The PDK used here is IHP SG13G2 with a modified .lib file: the timing, capacitance and power values were changed, while the .lef, .gds and wire RC files are unchanged. All results below are for the modified .lib, and differ from what the original PDK gives.

`config.mk`:
```
export PLATFORM = ihp-sg13g2
export DESIGN_NAME = spike_event_arbiter
export DESIGN_NICKNAME = d
export VERILOG_FILES = /design/src/rtl/spike_event_arbiter.sv
export SDC_FILE = /design/constraint.sdc
export NUM_CORES = 1
export LEC_CHECK = 0
export BUFFER_PORTS_ARGS = -buffer_cell sg13g2_buf_2
export CAP_MARGIN = 40
export CORE_ASPECT_RATIO = 1.2
export CORE_UTILIZATION = 40
export CTS_CLUSTER_SIZE = 6
export DETAILED_ROUTE_END_ITERATION = 10
export LIB_FILES = /design/modified/sg13g2_stdcell_typ_1p20V_25C.lib
export MAX_ROUTING_LAYER = Metal4
export PLACE_DENSITY = 0.58
export SLEW_MARGIN = 20
export SYNTH_ARGS = -nofsm -noshare
export SYNTH_HDL_FRONTEND = slang
export SYNTH_SLANG_ARGS = --single-unit
```
`constraint.sdc`:
```
create_clock -name clk -period 4.3 [get_ports clk]
set_input_delay 0.43 -clock clk [delete_from_list [all_inputs] [get_ports clk]]
set_output_delay 0.43 -clock clk [all_outputs]
set_load 0.01 [all_outputs]
```
`src/rtl/spike_event_arbiter.sv`:
```
// Spike event arbiter: captures per-channel on/off spikes, picks one pending channel per
// cycle round-robin, and queues {channel, polarity, timestamp} words in a small output FIFO.
module spike_event_arbiter #(
  parameter int N_CH       = 4,
  parameter int FIFO_DEPTH = 4,
  parameter int TS_W       = 8
) (
  input  logic                    clk,
  input  logic                    rst_n,
  input  logic [N_CH-1:0]         spike_on,
  input  logic [N_CH-1:0]         spike_off,
  output logic                    ev_valid,
  input  logic                    ev_ready,
  output logic [$clog2(N_CH)-1:0] ev_chan,
  output logic                    ev_pol,
  output logic [TS_W-1:0]         ev_ts,
  output logic [N_CH-1:0]         pending,
  output logic [7:0]              drop_cnt
);

  localparam int CH_W  = $clog2(N_CH);
  localparam int PTR_W = $clog2(FIFO_DEPTH);
  localparam int CNT_W = PTR_W + 1;
  localparam int ENT_W = CH_W + 1 + TS_W;

  logic [N_CH-1:0]  pend_q, pend_d;
  logic [N_CH-1:0]  pol_q, pol_d;
  logic [CH_W-1:0]  rr_q, rr_d;
  logic [TS_W-1:0]  ts_q;
  logic [PTR_W-1:0] wr_q, rd_q;
  logic [CNT_W-1:0] cnt_q, cnt_d;
  logic [7:0]       drop_q, drop_d;
  logic [ENT_W-1:0] mem_q [FIFO_DEPTH];

  logic             found, grant_en, push, pop;
  logic [CH_W-1:0]  win, idx;
  logic [ENT_W-1:0] head;

  // Round-robin search: first pending channel at or above rr_q, wrapping modulo N_CH.
  always_comb begin
    win   = '0;
    idx   = '0;
    found = 1'b0;
    for (int i = 0; i < N_CH; i++) begin
      idx = rr_q + CH_W'(i);
      if (!found && pend_q[idx]) begin
        win   = idx;
        found = 1'b1;
      end
    end
  end

  // Registered count only: a pop this cycle does not make room for this cycle's push.
  assign grant_en = found && (cnt_q < CNT_W'(FIFO_DEPTH));
  assign push     = grant_en;
  assign pop      = ev_valid && ev_ready;
  assign rr_d     = grant_en ? win + CH_W'(1) : rr_q;

  // A new spike always lands in the pending slot; it only counts as a drop when it
  // replaces an event that is not leaving for the FIFO this cycle. On beats off.
  always_comb begin
    pend_d = pend_q;
    pol_d  = pol_q;
    drop_d = drop_q;
    for (int c = 0; c < N_CH; c++) begin
      if (spike_on[c] || spike_off[c]) begin
        if (pend_q[c] && !(grant_en && win == CH_W'(c)) && drop_d != 8'hFF) begin
          drop_d = drop_d + 8'd1;
        end
        pend_d[c] = 1'b1;
        pol_d[c]  = spike_on[c];
      end else if (grant_en && win == CH_W'(c)) begin
        pend_d[c] = 1'b0;
      end
    end
  end

  always_comb begin
    cnt_d = cnt_q;
    case ({push, pop})
      2'b10:   cnt_d = cnt_q + CNT_W'(1);
      2'b01:   cnt_d = cnt_q - CNT_W'(1);
      default: cnt_d = cnt_q;
    endcase
  end

  always_ff @(posedge clk) begin
    if (!rst_n) begin
      pend_q <= '0;
      pol_q  <= '0;
      rr_q   <= '0;
      ts_q   <= '0;
      wr_q   <= '0;
      rd_q   <= '0;
      cnt_q  <= '0;
      drop_q <= '0;
    end else begin
      pend_q <= pend_d;
      pol_q  <= pol_d;
      rr_q   <= rr_d;
      ts_q   <= ts_q + TS_W'(1);
      cnt_q  <= cnt_d;
      drop_q <= drop_d;
      if (push) wr_q <= wr_q + PTR_W'(1);
      if (pop)  rd_q <= rd_q + PTR_W'(1);
    end
  end

  always_ff @(posedge clk) begin
    if (rst_n && push) mem_q[wr_q] <= {win, pol_q[win], ts_q};
  end

  // Output handshake: ev_valid marks a head event; it is consumed at a clk edge where
  // ev_valid && ev_ready, and the head fields stay stable until then. Fields read 0 when empty.
  assign ev_valid = (cnt_q != '0);
  assign head     = ev_valid ? mem_q[rd_q] : '0;
  assign {ev_chan, ev_pol, ev_ts} = head;
  assign pending  = pend_q;
  assign drop_cnt = drop_q;

endmodule

```
`ihp-sg13g2_excerpts/config.mk`:
```
# From ihp-sg13g2/config.mk (excerpt)
# The design's config.mk overrides what is set with ?=.
export DONT_USE_CELLS += \
sg13g2_lgcp_1 \
sg13g2_sighold \
sg13g2_slgcp_1 \
sg13g2_dfrbp_2
export CORE_MARGIN ?= 17.5
export PLACE_DENSITY ?= 0.65
export MIN_ROUTING_LAYER    ?= Metal2
export MAX_ROUTING_LAYER    ?= Metal5
```
`ihp-sg13g2_excerpts/tech.lef`:
```
# From ihp-sg13g2/lef/sg13g2_tech.lef (excerpt)
LAYER Metal1
  TYPE ROUTING ;
  DIRECTION HORIZONTAL ;
  PITCH 0.42 ;
  WIDTH 0.16 ;
END Metal1
LAYER Metal2
  TYPE ROUTING ;
  DIRECTION VERTICAL ;
  PITCH 0.48 ;
  WIDTH 0.20 ;
END Metal2
LAYER Metal3
  TYPE ROUTING ;
  DIRECTION HORIZONTAL ;
  PITCH 0.42 ;
  WIDTH 0.20 ;
END Metal3
LAYER Metal4
  TYPE ROUTING ;
  DIRECTION VERTICAL ;
  PITCH 0.48 ;
  WIDTH 0.20 ;
END Metal4
LAYER Metal5
  TYPE ROUTING ;
  DIRECTION HORIZONTAL ;
  PITCH 0.42 ;
  WIDTH 0.20 ;
END Metal5
# From ihp-sg13g2/lef/sg13g2_stdcell.lef (excerpt)
SITE CoreSite
  CLASS CORE ;
  SIZE 0.48 BY 3.78 ;
END CoreSite
```
`ihp-sg13g2_excerpts/setRC.tcl`:
```
# From ihp-sg13g2/setRC.tcl (excerpt)
# kohm/um and pF/um, for estimates until the routed wires are extracted.
set_layer_rc -layer Metal2 -resistance 2.53519E-03 -capacitance 1.69121E-04
set_layer_rc -layer Metal3 -resistance 1.54329E-03 -capacitance 1.82832E-04
set_layer_rc -layer Metal4 -resistance 6.31424E-04 -capacitance 1.66454E-04
set_layer_rc -layer Metal5 -resistance 6.84051E-04 -capacitance 8.57431E-05
set_wire_rc -signal -resistance 2.07259E-03 -capacitance 1.73072E-04
set_wire_rc -clock -resistance 2.48603E-03 -capacitance 1.44812E-04
```
`ihp-sg13g2_excerpts/modified/cells.lib`:
```
/* modified .lib (not the original values) */
/* An excerpt, not the whole library; the values are the modified ones that the flow read. It holds,
   for a selection of cell families, the type with the most total area after synthesis of run 1.
   Some cells of the worst setup path after layout of run 1 are included. Delay tables are given for
   some arcs of that path, cut to the rows and columns near its slews and loads. Of an arc's
   conditions, only those that set its delay on the path are kept. The other tables are samples, cut
   to their first index points. Everything else is left out. */
/* /design/modified/sg13g2_stdcell_typ_1p20V_25C.lib (modified) */
library (sg13g2_stdcell_typ_1p20V_25C) {
  delay_model : table_lookup;
  capacitive_load_unit (1,pf);
  leakage_power_unit : "1pW";
  time_unit : "1ns";
  voltage_unit : "1V";
  input_threshold_pct_fall : 50;
  input_threshold_pct_rise : 50;
  nom_voltage : 1.2;
  output_threshold_pct_fall : 50;
  output_threshold_pct_rise : 50;
  slew_lower_threshold_pct_fall : 20;
  slew_lower_threshold_pct_rise : 20;
  slew_upper_threshold_pct_fall : 80;
  slew_upper_threshold_pct_rise : 80;
  power_lut_template (POWER_7x7ds1) {
    variable_1 : input_transition_time;
    variable_2 : total_output_net_capacitance;
  }
  lu_table_template (TIMING_DELAY_7x7ds1) {
    variable_1 : input_net_transition;
    variable_2 : total_output_net_capacitance;
  }
  power_lut_template (passive_POWER_7x1ds1) {
    variable_1 : input_transition_time;
  }
  cell (sg13g2_a21oi_1) {
    area : 9.072;
    cell_leakage_power : 153.399;
    pin (Y) {
      direction : "output";
      function : "!((A1*A2)+B1)";
      timing () {
        related_pin : "A1";
        timing_sense : negative_unate;
        timing_type : combinational;
        cell_rise (TIMING_DELAY_7x7ds1) {
          index_1 ("0.0186, 0.0966");
          index_2 ("0.001, 0.0234, 0.039");
          values ( \
            "0.0853766, 0.325239, 0.4891", \
            "0.132219, 0.384315, 0.548947" \
          );
        }
      }
    }
    pin (A1) {
      direction : "input";
      capacitance : 0.00328517;
    }
    pin (A2) {
      direction : "input";
      capacitance : 0.00332394;
    }
    pin (B1) {
      direction : "input";
      capacitance : 0.00313734;
    }
  }
  cell (sg13g2_and2_1) {
    area : 9.072;
    cell_leakage_power : 180.269;
    pin (X) {
      direction : "output";
      function : "(A*B)";
    }
    pin (A) {
      direction : "input";
      capacitance : 0.00239001;
    }
    pin (B) {
      direction : "input";
      capacitance : 0.00238395;
    }
  }
  cell (sg13g2_and4_1) {
    area : 14.5152;
    pin (X) {
      direction : "output";
      function : "(A*B*C*D)";
      timing () {
        related_pin : "C";
        timing_sense : positive_unate;
        timing_type : combinational;
        cell_fall (TIMING_DELAY_7x7ds1) {
          index_1 ("0.3294, 0.6408, 1.263");
          index_2 ("0.001, 0.0234, 0.039");
          values ( \
            "0.209468, 0.285014, 0.326886", \
            "0.273281, 0.357876, 0.399619", \
            "0.350932, 0.450028, 0.494937" \
          );
        }
      }
    }
    pin (A) {
      direction : "input";
      capacitance : 0.00222758;
    }
    pin (B) {
      direction : "input";
      capacitance : 0.00234604;
    }
    pin (C) {
      direction : "input";
      capacitance : 0.00234172;
    }
    pin (D) {
      direction : "input";
      capacitance : 0.0023492;
    }
  }
  cell (sg13g2_buf_1) {
    area : 7.2576;
    cell_leakage_power : 132.38;
    pin (X) {
      direction : "output";
      function : "A";
    }
    pin (A) {
      direction : "input";
      capacitance : 0.00208232;
    }
  }
  cell (sg13g2_buf_2) {
    area : 9.072;
    pin (X) {
      direction : "output";
      function : "A";
      timing () {
        related_pin : "A";
        timing_sense : positive_unate;
        timing_type : combinational;
        cell_fall (TIMING_DELAY_7x7ds1) {
          index_1 ("0.0966, 0.174, 0.3294");
          index_2 ("0.001, 0.0468, 0.078");
          values ( \
            "0.144046, 0.237021, 0.289151", \
            "0.179349, 0.275142, 0.327499", \
            "0.229154, 0.331989, 0.38426" \
          );
        }
      }
    }
    pin (A) {
      direction : "input";
      capacitance : 0.00240972;
    }
  }
  cell (sg13g2_dfrbpq_1) {
    area : 48.9888;
    cell_leakage_power : 760.669;
    pin (Q) {
      direction : "output";
      function : "IQ";
    }
    pin (CLK) {
      direction : "input";
      capacitance : 0.00271429;
      internal_power () {
        rise_power (passive_POWER_7x1ds1) {
          index_1 ("0.0186, 0.0966, 0.174");
          values ( \
            "0.0142504, 0.013752, 0.0137861" \
          );
        }
      }
    }
    pin (D) {
      direction : "input";
      capacitance : 0.00139123;
    }
    pin (RESET_B) {
      direction : "input";
      capacitance : 0.00498493;
    }
    ff (IQ,IQN) {
      clear : "RESET_B'";
      clocked_on : "CLK";
      next_state : "D";
    }
  }
  cell (sg13g2_dfrbpq_2) {
    area : 50.8032;
    pin (Q) {
      direction : "output";
      function : "IQ";
      timing () {
        related_pin : "CLK";
        timing_sense : non_unate;
        timing_type : rising_edge;
        cell_rise (TIMING_DELAY_7x7ds1) {
          index_1 ("0.0186, 0.0966, 0.174");
          index_2 ("0.001, 0.0468");
          values ( \
            "0.261267, 0.373222", \
            "0.319844, 0.431785", \
            "0.359915, 0.471831" \
          );
        }
      }
    }
    pin (CLK) {
      direction : "input";
      capacitance : 0.00272348;
    }
    pin (D) {
      direction : "input";
      capacitance : 0.00139481;
    }
    pin (RESET_B) {
      direction : "input";
      capacitance : 0.00502811;
    }
    ff (IQ,IQN) {
      clear : "RESET_B'";
      clocked_on : "CLK";
      next_state : "D";
    }
  }
  cell (sg13g2_inv_1) {
    area : 5.4432;
    cell_leakage_power : 80.0141;
    pin (Y) {
      direction : "output";
      function : "!(A)";
      timing () {
        related_pin : "A";
        timing_sense : negative_unate;
        timing_type : combinational;
        cell_rise (TIMING_DELAY_7x7ds1) {
          index_1 ("0.0186, 0.0966, 0.174");
          index_2 ("0.001, 0.0234");
          values ( \
            "0.0331092, 0.136684", \
            "0.0641318, 0.20508", \
            "0.0796295, 0.259258" \
          );
        }
      }
    }
    pin (A) {
      direction : "input";
      capacitance : 0.0026954;
    }
  }
  cell (sg13g2_mux2_1) {
    area : 18.144;
    cell_leakage_power : 514.849;
    pin (X) {
      direction : "output";
      function : "(!S*A0)+(S*A1)";
      timing () {
        related_pin : "S";
        timing_sense : negative_unate;
        timing_type : combinational;
        when : "(A0 * !A1)";
        cell_fall (TIMING_DELAY_7x7ds1) {
          index_1 ("0.0966, 0.174, 0.3294");
          index_2 ("0.001, 0.0234");
          values ( \
            "0.321625, 0.445054", \
            "0.361407, 0.484616", \
            "0.418472, 0.541857" \
          );
        }
      }
      internal_power () {
        related_pin : "S";
        rise_power (POWER_7x7ds1) {
          index_1 ("0.0186, 0.0966, 0.174");
          index_2 ("0.001, 0.0234, 0.039");
          values ( \
            "0.0109829, 0.0114434, 0.0114767", \
            "0.0108724, 0.0113095, 0.0113802", \
            "0.0108346, 0.0111861, 0.0112607" \
          );
        }
      }
    }
    pin (A0) {
      direction : "input";
      capacitance : 0.00375374;
    }
    pin (A1) {
      direction : "input";
      capacitance : 0.00389422;
    }
    pin (S) {
      direction : "input";
      capacitance : 0.00681792;
    }
  }
  cell (sg13g2_nand3_1) {
    area : 9.072;
    cell_leakage_power : 142.111;
    pin (Y) {
      direction : "output";
      function : "!(A*B*C)";
    }
    pin (A) {
      direction : "input";
      capacitance : 0.00345572;
    }
    pin (B) {
      direction : "input";
      capacitance : 0.00361139;
    }
    pin (C) {
      direction : "input";
      capacitance : 0.003575;
    }
  }
  cell (sg13g2_nand4_1) {
    area : 10.8864;
    pin (Y) {
      direction : "output";
      function : "!(A*B*C*D)";
      timing () {
        related_pin : "C";
        timing_sense : negative_unate;
        timing_type : combinational;
        cell_fall (TIMING_DELAY_7x7ds1) {
          index_1 ("0.0966, 0.174, 0.3294, 0.6408");
          index_2 ("0.001, 0.0234");
          values ( \
            "0.149921, 0.410556", \
            "0.175551, 0.447833", \
            "0.213409, 0.514787", \
            "0.264327, 0.628928" \
          );
        }
      }
    }
    pin (A) {
      direction : "input";
      capacitance : 0.00344524;
    }
    pin (B) {
      direction : "input";
      capacitance : 0.00361241;
    }
    pin (C) {
      direction : "input";
      capacitance : 0.00363488;
    }
    pin (D) {
      direction : "input";
      capacitance : 0.00359921;
    }
  }
  cell (sg13g2_nor2_1) {
    area : 7.2576;
    cell_leakage_power : 184.919;
    pin (Y) {
      direction : "output";
      function : "!(A+B)";
      timing () {
        related_pin : "A";
        timing_sense : negative_unate;
        timing_type : combinational;
        cell_rise (TIMING_DELAY_7x7ds1) {
          index_1 ("0.0186, 0.0966");
          index_2 ("0.001, 0.0234");
          values ( \
            "0.0658582, 0.27148", \
            "0.103009, 0.320343" \
          );
        }
      }
      internal_power () {
        related_pin : "B";
        rise_power (POWER_7x7ds1) {
          index_1 ("0.0186, 0.0966");
          index_2 ("0.001, 0.0234, 0.039");
          values ( \
            "0.00199674, 0.00237021, 0.00237245", \
            "0.00192217, 0.00214379, 0.00217554" \
          );
        }
      }
    }
    pin (A) {
      direction : "input";
      capacitance : 0.00301027;
    }
    pin (B) {
      direction : "input";
      capacitance : 0.00288987;
    }
  }
  cell (sg13g2_o21ai_1) {
    area : 9.072;
    cell_leakage_power : 139.304;
    pin (Y) {
      direction : "output";
      function : "!((A1+A2)*B1)";
      timing () {
        related_pin : "A1";
        timing_sense : negative_unate;
        timing_type : combinational;
        cell_rise (TIMING_DELAY_7x7ds1) {
          index_1 ("0.0966, 0.174");
          index_2 ("0.001, 0.0234, 0.039");
          values ( \
            "0.170673, 0.458297, 0.650973", \
            "0.203852, 0.507939, 0.70132" \
          );
        }
      }
    }
    pin (A1) {
      direction : "input";
      capacitance : 0.00310183;
    }
    pin (A2) {
      direction : "input";
      capacitance : 0.00307335;
    }
    pin (B1) {
      direction : "input";
      capacitance : 0.00295286;
    }
  }
  cell (sg13g2_or3_1) {
    area : 12.7008;
    cell_leakage_power : 145.088;
    pin (X) {
      direction : "output";
      function : "(A+B+C)";
      timing () {
        related_pin : "A";
        timing_sense : positive_unate;
        timing_type : combinational;
        cell_rise (TIMING_DELAY_7x7ds1) {
          index_1 ("0.0186, 0.0966");
          index_2 ("0.001, 0.0234");
          values ( \
            "0.0839233, 0.171856", \
            "0.137075, 0.22552" \
          );
        }
      }
    }
    pin (A) {
      direction : "input";
      capacitance : 0.00347627;
    }
    pin (B) {
      direction : "input";
      capacitance : 0.00338702;
    }
    pin (C) {
      direction : "input";
      capacitance : 0.00322013;
    }
  }
  cell (sg13g2_tiehi) {
    area : 7.2576;
    cell_leakage_power : 99.293;
    pin (L_HI) {
      direction : "output";
      function : "1";
    }
  }
  cell (sg13g2_xnor2_1) {
    area : 14.5152;
    cell_leakage_power : 352.528;
    pin (Y) {
      direction : "output";
      function : "!(A^B)";
      timing () {
        related_pin : "B";
        timing_sense : positive_unate;
        timing_type : combinational;
        when : "A";
        cell_fall (TIMING_DELAY_7x7ds1) {
          index_1 ("0.0186, 0.0966, 0.174");
          index_2 ("0.001, 0.0234");
          values ( \
            "0.125895, 0.285583", \
            "0.181926, 0.345837", \
            "0.218309, 0.384244" \
          );
        }
      }
    }
    pin (A) {
      direction : "input";
      capacitance : 0.00567801;
    }
    pin (B) {
      direction : "input";
      capacitance : 0.00513919;
    }
  }
}
```
The following results are with the modified .lib, not the original.
# The excerpt's cells in the synthesized netlist of run 1
# synth_cell_usage
cell,count,area_um2
dfrbpq_1,79,3870.1
mux2_1,47,852.8
nor2_1,41,297.6
buf_1,39,283.0
a21oi_1,30,272.2
o21ai_1,25,226.8
xnor2_1,13,188.7
and2_1,20,181.4
nand3_1,20,181.4
inv_1,21,114.3
nand4_1,8,87.1
and4_1,5,72.6
or3_1,3,38.1
buf_2,2,18.1
tiehi,1,7.3
types not in the excerpt (18),105,1487.7
total,459,8179.2

# Worst setup path after layout of run 1, arc by arc
# Loads are pin plus wire capacitance. Wire resistance can move a delay away from a plain table lookup.
# layout_path_start
path_type,flip-flop to flip-flop
launch_clk_at_ns,0.4428
# layout_arcs
cell,arc,edges,wire_delay_in_ns,input_transition_ns,fanout,output_load_pF,arc_delay_ns,t_out_ns
dfrbpq_2,CLK->Q,rise->rise,0.0000,0.0469,7,0.0327,0.3598,0.8026
mux2_1,S->X,rise->fall,0.0002,0.1200,1,0.0063,0.3630,1.1658
a22oi_1,B1->Y,fall->rise,0.0001,0.0883,2,0.0080,0.2312,1.3971
a221oi_1,A2->Y,rise->fall,0.0001,0.2003,1,0.0041,0.2441,1.6413
buf_2,A->X,fall->fall,0.0000,0.1823,8,0.0289,0.2404,1.8817
buf_1,A->X,fall->fall,0.0005,0.0888,2,0.0076,0.1464,2.0286
nand2b_1,A_N->Y,fall->fall,0.0001,0.0510,2,0.0104,0.1666,2.1953
xnor2_1,B->Y,fall->fall,0.0001,0.1103,2,0.0086,0.2441,2.4395
o21ai_1,A1->Y,fall->rise,0.0001,0.1588,3,0.0126,0.3525,2.7921
nand3_1,A->Y,rise->fall,0.0002,0.2891,5,0.0208,0.3911,3.1834
and4_1,C->X,fall->fall,0.0002,0.3381,2,0.0094,0.2398,3.4234
a21oi_1,A1->Y,fall->rise,0.0001,0.0566,2,0.0108,0.2160,3.6394
nand4_1,C->Y,rise->fall,0.0002,0.2287,1,0.0070,0.2639,3.9036
a221oi_1,B2->Y,fall->rise,0.0001,0.1814,1,0.0036,0.3325,4.2362
# layout_capture
arrival_ns,4.2362
t_required_ns,4.4657
slack_ns,0.2295

The following results are with the modified .lib, not the original.
==> results of run 1 <==
-- worst max-delay path by stage --
stage	startpoint	to	slack (ns)	depth (start not counted)
final	rr_q[1]	drop_cnt[4]	0.23	13
after floorplan	pending[0]	drop_cnt[3]	0.34	15
after global placement	rr_q[1]	drop_cnt[3]	0.06	13
after global routing	pending[0]	drop_cnt[4]	-0.02	13
after CTS	pending[2]	drop_cnt[3]	0.006	13
after detailed placement	rr_q[1]	drop_cnt[3]	-0.04	13
-- kinds of logic (layout without fill, tap and decap cells) --
| family | Yosys count | in the layout | share of synthesized area, % |
|---|---|---|---|
| and+or+nand+nor | 157 | 157 | 17.3 |
| AOI/OAI and AO/OA | 76 | 76 | 9.45 |
| DFF | 79 | 79 | 47.3 |
| buffers and inverters | 68 | 120 | 6.48 |
| other | 1 | 79 | 0.0887 |
| muxes | 59 | 59 | 16.0 |
| xor gates and xnor gates | 19 | 19 | 3.37 |
-- metrics by stage --
stage | util [%] | power [mW] | area [µm²] | hold slack [ns]
after floorplan | - | 2.13 | 8750 | 0.446
after global placement | 44.2 | 2.26 | 8910 | 0.462
after detailed placement | 44.2 | 2.27 | 8910 | 0.477
after CTS | 48.0 | 3.39 | 9680 | 0.265
after global routing | 48.7 | 3.50 | 9820 | 0.281
final | 48.7 | 3.39 | 9820 | 0.287
-- area by class of cell --
cell class	count	area, µm²	share of cell area [%]
tie	79	573	5.84
timing repair buffer	81	679	6.91
sequential	79	3870	39.5
clock buffer	17	749	7.63
inverter	21	114	1.16
clock inverter	1	5.44	0.0555
multi-input combinational	311	3820	38.9
-- worst max-delay path, delay by kind of cell, from the launching register on --
family,cells,cell delay (ns)
buffers and inverters,2,0.39
AO/OA/AOI/OAI,5,1.37
multiplexers,1,0.36
flip-flops,1,0.36
AND/OR/NAND/NOR,4,1.06
XOR/XNOR,1,0.24
-- flip-flops by register name, indices dropped and copies added (netlist names), named ones only --
name and flops:
cnt_q 3, drop_cnt 8, mem_q 44, pending 4, pol_q 4, rd_q 2, rr_q 2, ts_q 8
wr_q 2
-- layout by cell type, fill, tap and decap left out, types with 4 or more instances in the layout --
master / count
a22oi_1: 4
and2_1: 20
buf_16: 16
tiehi: 79
nor4_1: 4
o21ai_1: 25
mux4_1: 12
inv_1: 22
nand2b_1: 7
nor2b_1: 7
nor4_2: 4
a21oi_1: 28
xnor2_1: 13
nor3_1: 9
xor2_1: 6
nand3_1: 20
buf_2: 41
nand2_1: 20
buf_1: 39
dfrbpq_1: 77
nand4_1: 8
a221oi_1: 6
a21oi_2: 4
and4_1: 5
a21o_1: 8
mux2_1: 47
nor2_1: 41
-- routing by layer --
metal   GRT usage [%]  routed length [µm]
Metal2           17.8                8470
Metal4          0.127                 725
Metal5              -                   0
Metal3           8.56                5380
-- where the power goes --
| group | internal, mW | total (mW) | switching, mW |
|---|---|---|---|
| clock | 0.892 | 1.12 | 0.229 |
| sequential | 1.54 | 1.62 | 0.0842 |
| combinational | 0.370 | 0.642 | 0.272 |
| total | 2.80 | 3.39 | 0.586 |
-- repair_timing --
item                       in CTS  in global routing
gates resized for setup         1                 10
hold endpoints to repair        0                  0
pin swaps                       0                 10
setup endpoints to repair       3                  8
setup buffers                   0                 10
==> results.sh, run 1 <==
export IMPL_coreArea_um2=20200
export IMPL_diodes=0
export IMPL_root_buffer="buf_8"
export IMPL_cp_end_kind="register"
export IMPL_rows=41
export IMPL_r2r_start="rr_q[1]"
export IMPL_hold_end="pol_q[3]"
export IMPL_peakVddDrop_mv=3.93
export IMPL_layout_cells_non_filler=589
export IMPL_drv_fanout=1
export IMPL_synth_ff_type="dfrbpq_1"
export IMPL_drc=0
export IMPL_wirelength_um=14600
export IMPL_dieArea_um2=31700
export IMPL_syn_instance_count=459
export IMPL_dr_total_vias=3539
export IMPL_worstPathCellList="mux2_1 -> a22oi_1 -> a221oi_1 -> buf_2 -> buf_1 -> nand2b_1 -> xnor2_1 -> o21ai_1 -> nand3_1 -> and4_1 -> a21oi_1 -> nand4_1 -> a221oi_1"
export IMPL_post_route_min_period_ns=4.07
export IMPL_drtPass1Iterations=4
export IMPL_yosys_warnings=1
export IMPL_hp_start="spike_on[3]"
export IMPL_outcome="finished, violations left"
export IMPL_worst_pin_slew_ns=0.905
export IMPL_p_leak_nw=1170
export IMPL_grt_first_pass_wirelength_um=22800
export IMPL_hold_viol=0
export IMPL_min_path_cells=3
export IMPL_crit_type="register to register"
export IMPL_critPathSlowestCell="nand3_1"
export IMPL_wire_per_inst_um=24.7
export IMPL_die_y_um=192
export IMPL_clockBufferDepth=2
export IMPL_setup_tns_final_ns=0
export IMPL_fillers=1164
export IMPL_hpwl_um=11200
export IMPL_routed_via_density=6.01
export IMPL_ios=35
export IMPL_start_util_pct=40.6
export IMPL_r2r_setup_slack_ns=0.23
export IMPL_cts_buffers=17
export IMPL_r2r_worst_path_cells=13
export IMPL_dp_cells=561
export IMPL_rr_endpoint="drop_cnt[4]"
export IMPL_worstSetupStartpointType="register"
export IMPL_synthesis_area_um2=8180
export IMPL_crit_fanout=8
export IMPL_drive_gt1_share_pct=12.2
export IMPL_finalMaxSlewViolations=0
export IMPL_io_buffers=34
export IMPL_synth_top_area_share_pct=47.3
export IMPL_antenna_found_initial=0
export IMPL_synth_top_cell_by_area="dfrbpq_1"
export IMPL_hold_path_class="input pin to register"
export IMPL_failed_checks="fanout limit"
export IMPL_ys_seq_elements=79
export IMPL_overflow=0
export IMPL_ant_nets=0
export IMPL_arrival_ns=4.24
export IMPL_max_cap_violations=0
export IMPL_fmax_mhz=246
export IMPL_crit_path_max_incr_delay_ns=0.39
export IMPL_slew_headroom_pct=63.9
export IMPL_grt_pass1_vias=3566
export IMPL_synth_area_per_cell_um2=17.8
export IMPL_path_clk_slew_ns=0.05
export IMPL_gp_congestion=0.600
export IMPL_required_ns=4.47
export IMPL_insertion_delay_ns=0.44
export IMPL_place_ws_ns=-0.0390
export IMPL_setup_viol=0
export IMPL_synthTopCellsByCount="dfrbpq_1 (79), mux2_1 (47), nor2_1 (41)"
export IMPL_yosys_top_cells_area="dfrbpq_1 (47%), mux2_1 (10%), mux4_1 (5.6%), nor2_1 (3.6%), buf_1 (3.5%)"
export IMPL_cts_hold_buf=0
export IMPL_cts_tree="built"
export IMPL_power_density_nw_per_um2=345
export IMPL_grt_util_all_layers_pct=8.81
export IMPL_setup_slack_ns=0.230
export IMPL_area_growth_pct=20.0
export IMPL_taps=0
export IMPL_crit_top_cell="a221oi_1"
export IMPL_grt_max_degree=17
export IMPL_ys_types=33
export IMPL_die_width_um=166
export IMPL_finalClockSkew_ns=0.00357
export IMPL_fin_nets=601
export IMPL_first_iter_violations=216
export IMPL_min_period_over_period_pct=94.7
export IMPL_synth_most_common_cell="dfrbpq_1"
export IMPL_cts_num_sinks=79
export IMPL_synth_seq_area_share_pct=47.3
export IMPL_htreeDepth=4
No activity file was read; power rests on OpenSTA's default activity.
==> run 2: changes to the inputs <==
- CTS_BUF_LIST: unset -> sg13g2_buf_8
The following results are with the modified .lib, not the original.
==> results.sh, run 2 (synthesized netlist as in run 1, its figures left out) <==
export IMPL_peakVddDrop_mv=4.36
export IMPL_switchingPower_uw=543
export IMPL_dr_total_vias=3568
export IMPL_p_sw_share_pct=18.7
export IMPL_seq_power_share_pct=55.8
export IMPL_fmax_mhz=244
export IMPL_wl_metal3_um=5520
export IMPL_cts_hold_buf=0
export IMPL_start_util_pct=40.6
export IMPL_clockBufferDepth=2
export IMPL_crit_fanout=8
export IMPL_hold_viol=0
export IMPL_finalPower_mw=2.91
export IMPL_cp_end_kind="register"
export IMPL_gr_max_usage_layer="Metal2"
export IMPL_cts_buffers=17
export IMPL_area_growth_pct=15.8
export IMPL_antenna_found_initial=0
export IMPL_grt_first_pass_wirelength_um=22700
export IMPL_hold_path_class="input pin to register"
export IMPL_coreArea_um2=20200
export IMPL_drtPass1Iterations=4
export IMPL_power_frac_clock_pct=22.0
export IMPL_layout_commonest_cell="tiehi"
export IMPL_setup_slack_ns=0.207
export IMPL_grt_util_all_layers_pct=8.74
export IMPL_failed_checks="fanout limit"
export IMPL_use_metal4_pct=0.142
export IMPL_p_comb_share_pct=22.1
export IMPL_power_internal_mw=2.37
export IMPL_root_buffer="buf_8"
export IMPL_dp_cells=561
export IMPL_grt_pass1_vias=3557
export IMPL_wire_per_inst_um=24.8
export IMPL_grt_use_metal3_pct=8.76
export IMPL_worst_pin_slew_ns=0.923
export IMPL_max_cap_violations=0
export IMPL_drv_fanout=1
export IMPL_layout_cells_non_filler=590
export IMPL_grt_max_degree=17
export IMPL_wirelength_um=14700
export IMPL_rows=41
export IMPL_post_route_min_period_ns=4.09
export IMPL_arrival_ns=4.20
export IMPL_dieArea_um2=31700
export IMPL_outcome="finished, violations left"
export IMPL_die_width_um=166
export IMPL_htreeDepth=4
export IMPL_fin_nets=602
export IMPL_crit_type="register to register"
export IMPL_wl_metal4_um=519
export IMPL_required_ns=4.41
export IMPL_ant_nets=0
export IMPL_cts_tree="built"
export IMPL_hold_ws_ns=0.387
export IMPL_finalMaxSlewViolations=0
export IMPL_use_metal2_pct=17.3
export IMPL_hpwl_um=11200
export IMPL_taps=0
export IMPL_routed_via_density=6.05
export IMPL_cts_num_sinks=79
export IMPL_gp_congestion=0.600
export IMPL_min_period_over_period_pct=95.2
export IMPL_drive_gt1_share_pct=12.2
export IMPL_largest_reg_flops=44
export IMPL_place_ws_ns=-0.0390
export IMPL_setup_viol=0
export IMPL_first_iter_violations=198
export IMPL_diodes=0
export IMPL_regMostFlops="mem_q"
export IMPL_die_y_um=192
export IMPL_slew_headroom_pct=63.2
export IMPL_finalClockSkew_ns=0.00800
export IMPL_metal2_length_um=8610
export IMPL_io_buffers=34
export IMPL_overflow=0
export IMPL_worstSetupStartpointType="register"
export IMPL_p_leak_nw=1190
export IMPL_ios=35
export IMPL_path_clk_slew_ns=0.05
export IMPL_mostFrequentLayoutCells="tiehi (79), dfrbpq_1 (77), mux2_1 (47)"
export IMPL_power_density_nw_per_um2=307
export IMPL_insertion_delay_ns=0.35
export IMPL_drc=0
==> run 2: layout make-up <==
cell class	instances	area [µm²]
inverter	21	114
sequential	79	3870
clock inverter	1	5.44
multi-input combinational	311	3820
timing repair buffer	82	686
tie	79	573
clock buffer	17	401
fill	1200	10700
==> run 2: per-stage QoR <==
stage               instance area [µm²]  TNS, ns  util, %
floorplan                          8750        0        -
global placement                   8910        0     44.2
detailed placement                 8910  -0.0535     44.2
CTS                                9330        0     46.3
global route                       9470  -0.0489     47.0
finish                             9470        0     47.0
==> run 2: worst paths after layout <==
kind         cells after the start  slack, ns          from           end
max                             14       0.21       rr_q[1]   drop_cnt[5]
min                              3       0.39   spike_on[3]      pol_q[3]
max reg2reg                     14       0.21       rr_q[1]   drop_cnt[5]
min reg2reg                      2       0.49  mem_q[3][10]  mem_q[3][10]
==> run 2: worst max-delay path: stages, from the launching register on <==
cell and delay, ns:
dfrbpq_2 0.36, mux2_1 0.36, a22oi_1 0.23, a221oi_1 0.25, buf_2 0.24, buf_1 0.15
nand2b_1 0.17, xnor2_1 0.24, o21ai_1 0.36, nand3_1 0.41, nor3_2 0.31, xnor2_1 0.27
buf_1 0.19, o21ai_1 0.12, nor2_1 0.18
==> run 2: per-layer routing <==
layer / up-vias / share of wire [%]
Metal1: 1848 / -
Metal2: 1632 / 59
Metal3: 88 / 38
Metal4: 0 / 3.5
Metal5: - / 0
==> run 2: repair_timing <==
action                     CTS  global route
setup buffers                0            11
pin swaps                    0            11
setup endpoints to repair    4             8
resized for setup            2             9
==> run 2: power groups by stage <==
stage	Clock (mW)	Sequential [mW]	Combinational (mW)
6_report	0.641	1.62	0.644
5_1_grt	0.681	1.64	0.698
4_1_cts	0.656	1.62	0.628
3_5_place_dp	0	1.64	0.623
3_3_place_gp	0	1.64	0.619
2_1_floorplan	0	1.60	0.530
==> run 3: changes to the inputs <==
- CORE_MARGIN: unset -> 20
- PLACE_DENSITY: 0.58 -> unset
- RECOVER_POWER: unset -> 25
The following results are with the modified .lib, not the original.
==> results.sh, run 3 (synthesized netlist as in run 1, its figures left out) <==
export IMPL_grt_first_pass_wirelength_um=22500
export IMPL_hp_start="spike_on[3]"
export IMPL_hold_ws_ns=0.380
export IMPL_die_width_um=171
export IMPL_largest_reg_flops=44
export IMPL_grt_util_all_layers_pct=8.14
export IMPL_layout_commonest_cell="tiehi"
export IMPL_fin_nets=604
export IMPL_drv_fanout=1
export IMPL_diodes=0
export IMPL_cts_num_sinks=79
export IMPL_dp_cells=557
export IMPL_rr_endpoint="drop_cnt[4]"
export IMPL_rows=40
export IMPL_grt_pass1_vias=3527
export IMPL_wl_metal4_um=523
export IMPL_grt_max_degree=17
export IMPL_metal2_length_um=8140
export IMPL_max_cap_violations=0
export IMPL_root_buffer="buf_8"
export IMPL_ant_nets=0
export IMPL_cts_buffers=17
export IMPL_r2r_worst_path_cells=13
export IMPL_clockBufferDepth=2
export IMPL_required_ns=4.37
export IMPL_dieArea_um2=33500
export IMPL_hpwl_um=10900
export IMPL_insertion_delay_ns=0.35
export IMPL_mostFrequentLayoutCells="tiehi (79), dfrbpq_1 (76), buf_1 (55)"
export IMPL_worstSetupStartpointType="register"
export IMPL_antenna_found_initial=0
export IMPL_setup_viol=0
export IMPL_r2r_setup_slack_ns=0.11
export IMPL_peakVddDrop_mv=4.03
export IMPL_cp_end_kind="register"
export IMPL_path_clk_slew_ns=0.05
export IMPL_start_util_pct=41.6
export IMPL_hold_viol=0
export IMPL_overflow=0
export IMPL_finalClockSkew_ns=0.00491
export IMPL_crit_type="register to register"
export IMPL_drive_gt1_share_pct=11.5
export IMPL_min_path_cells=3
export IMPL_io_buffers=34
export IMPL_coreArea_um2=19700
export IMPL_r2r_start="rr_q[1]"
export IMPL_routed_via_density=5.87
export IMPL_slew_headroom_pct=69.3
export IMPL_finalMaxSlewViolations=0
export IMPL_taps=0
export IMPL_worst_pin_slew_ns=0.771
export IMPL_arrival_ns=4.26
export IMPL_drtPass1Iterations=4
export IMPL_hold_path_class="input pin to register"
export IMPL_post_route_min_period_ns=4.19
export IMPL_dr_total_vias=3474
export IMPL_setup_slack_ns=0.108
export IMPL_regMostFlops="mem_q"
export IMPL_wire_per_inst_um=24.3
export IMPL_htreeDepth=4
export IMPL_cts_tree="built"
export IMPL_drc=0
export IMPL_cts_hold_buf=0
export IMPL_crit_fanout=8
export IMPL_gp_congestion=0.594
export IMPL_fmax_mhz=239
export IMPL_min_period_over_period_pct=97.5
export IMPL_rsz0062_at_grt="true"
export IMPL_hold_end="pol_q[3]"
export IMPL_area_growth_pct=16.1
export IMPL_layout_cells_non_filler=592
export IMPL_wl_metal3_um=5700
export IMPL_failed_checks="fanout limit"
export IMPL_outcome="finished, violations left"
export IMPL_first_iter_violations=190
export IMPL_p_leak_nw=1140
export IMPL_place_ws_ns=-0.0346
export IMPL_power_density_nw_per_um2=305
export IMPL_wirelength_um=14400
export IMPL_die_y_um=197
export IMPL_ios=35
run 3: what timing repair did:
item / in CTS / in global routing
pin swaps: 1 / 14
setup endpoints to repair: 4 / 8
resized for setup: 2 / 18
setup buffers: 0 / 17
gates cloned: 0 / 0
run 3: worst max path at each step:
stage               start           to  depth (start not counted)
2_1_floorplan  pending[0]  drop_cnt[3]                         15
3_3_place_gp      rr_q[1]  drop_cnt[3]                         13
3_5_place_dp   pending[2]  drop_cnt[3]                         13
4_1_cts           rr_q[1]  drop_cnt[4]                         12
5_1_grt           rr_q[1]  drop_cnt[3]                         13
6_report          rr_q[1]  drop_cnt[4]                         13
run 3: per-layer routing:
layer | GRT usage, % | vias to the layer above | share of wire (%)
Metal5 | - | - | 0
Metal4 | 0.134 | 0 | 3.6
Metal3 | 8.37 | 82 | 40
Metal2 | 15.9 | 1539 | 57
Metal1 | - | 1853 | -
run 3: through the flow:
| step | TNS [ns] | utilization [%] | instance area, µm² | power, mW |
|---|---|---|---|---|
| floorplan | 0 | - | 8750 | 2.13 |
| global placement | 0 | 45.2 | 8880 | 2.25 |
| detailed placement | -0.0637 | 45.2 | 8880 | 2.26 |
| CTS | 0 | 47.3 | 9300 | 2.90 |
| global route | -0.520 | 48.3 | 9500 | 3.01 |
| finish | 0 | 48.3 | 9500 | 2.90 |
run 3: power breakdown:
part	internal, mW	switching (mW)	total (mW)
logic	0.366	0.266	0.632
registers	1.54	0.0917	1.63
clock network	0.455	0.180	0.636
run 3: critical path, cell delays in order (launching register included):
cell,delay [ns]
dfrbpq_2,0.36
mux2_1,0.37
a22oi_1,0.31
a221oi_1,0.34
buf_2,0.27
o21ai_1,0.29
a21oi_2,0.23
a21o_2,0.41
a21o_1,0.34
buf_1,0.17
and4_1,0.15
a21oi_2,0.17
nand4_1,0.21
a221oi_1,0.29
run 3: cell type report:
| cell class | instances | area (µm²) |
|---|---|---|
| multi-input combinational | 311 | 3870 |
| fill | 1160 | 10200 |
| timing repair buffer | 84 | 662 |
| clock buffer | 17 | 401 |
| clock inverter | 1 | 5.44 |
| sequential | 79 | 3880 |
| tie | 79 | 573 |
| inverter | 21 | 114 |
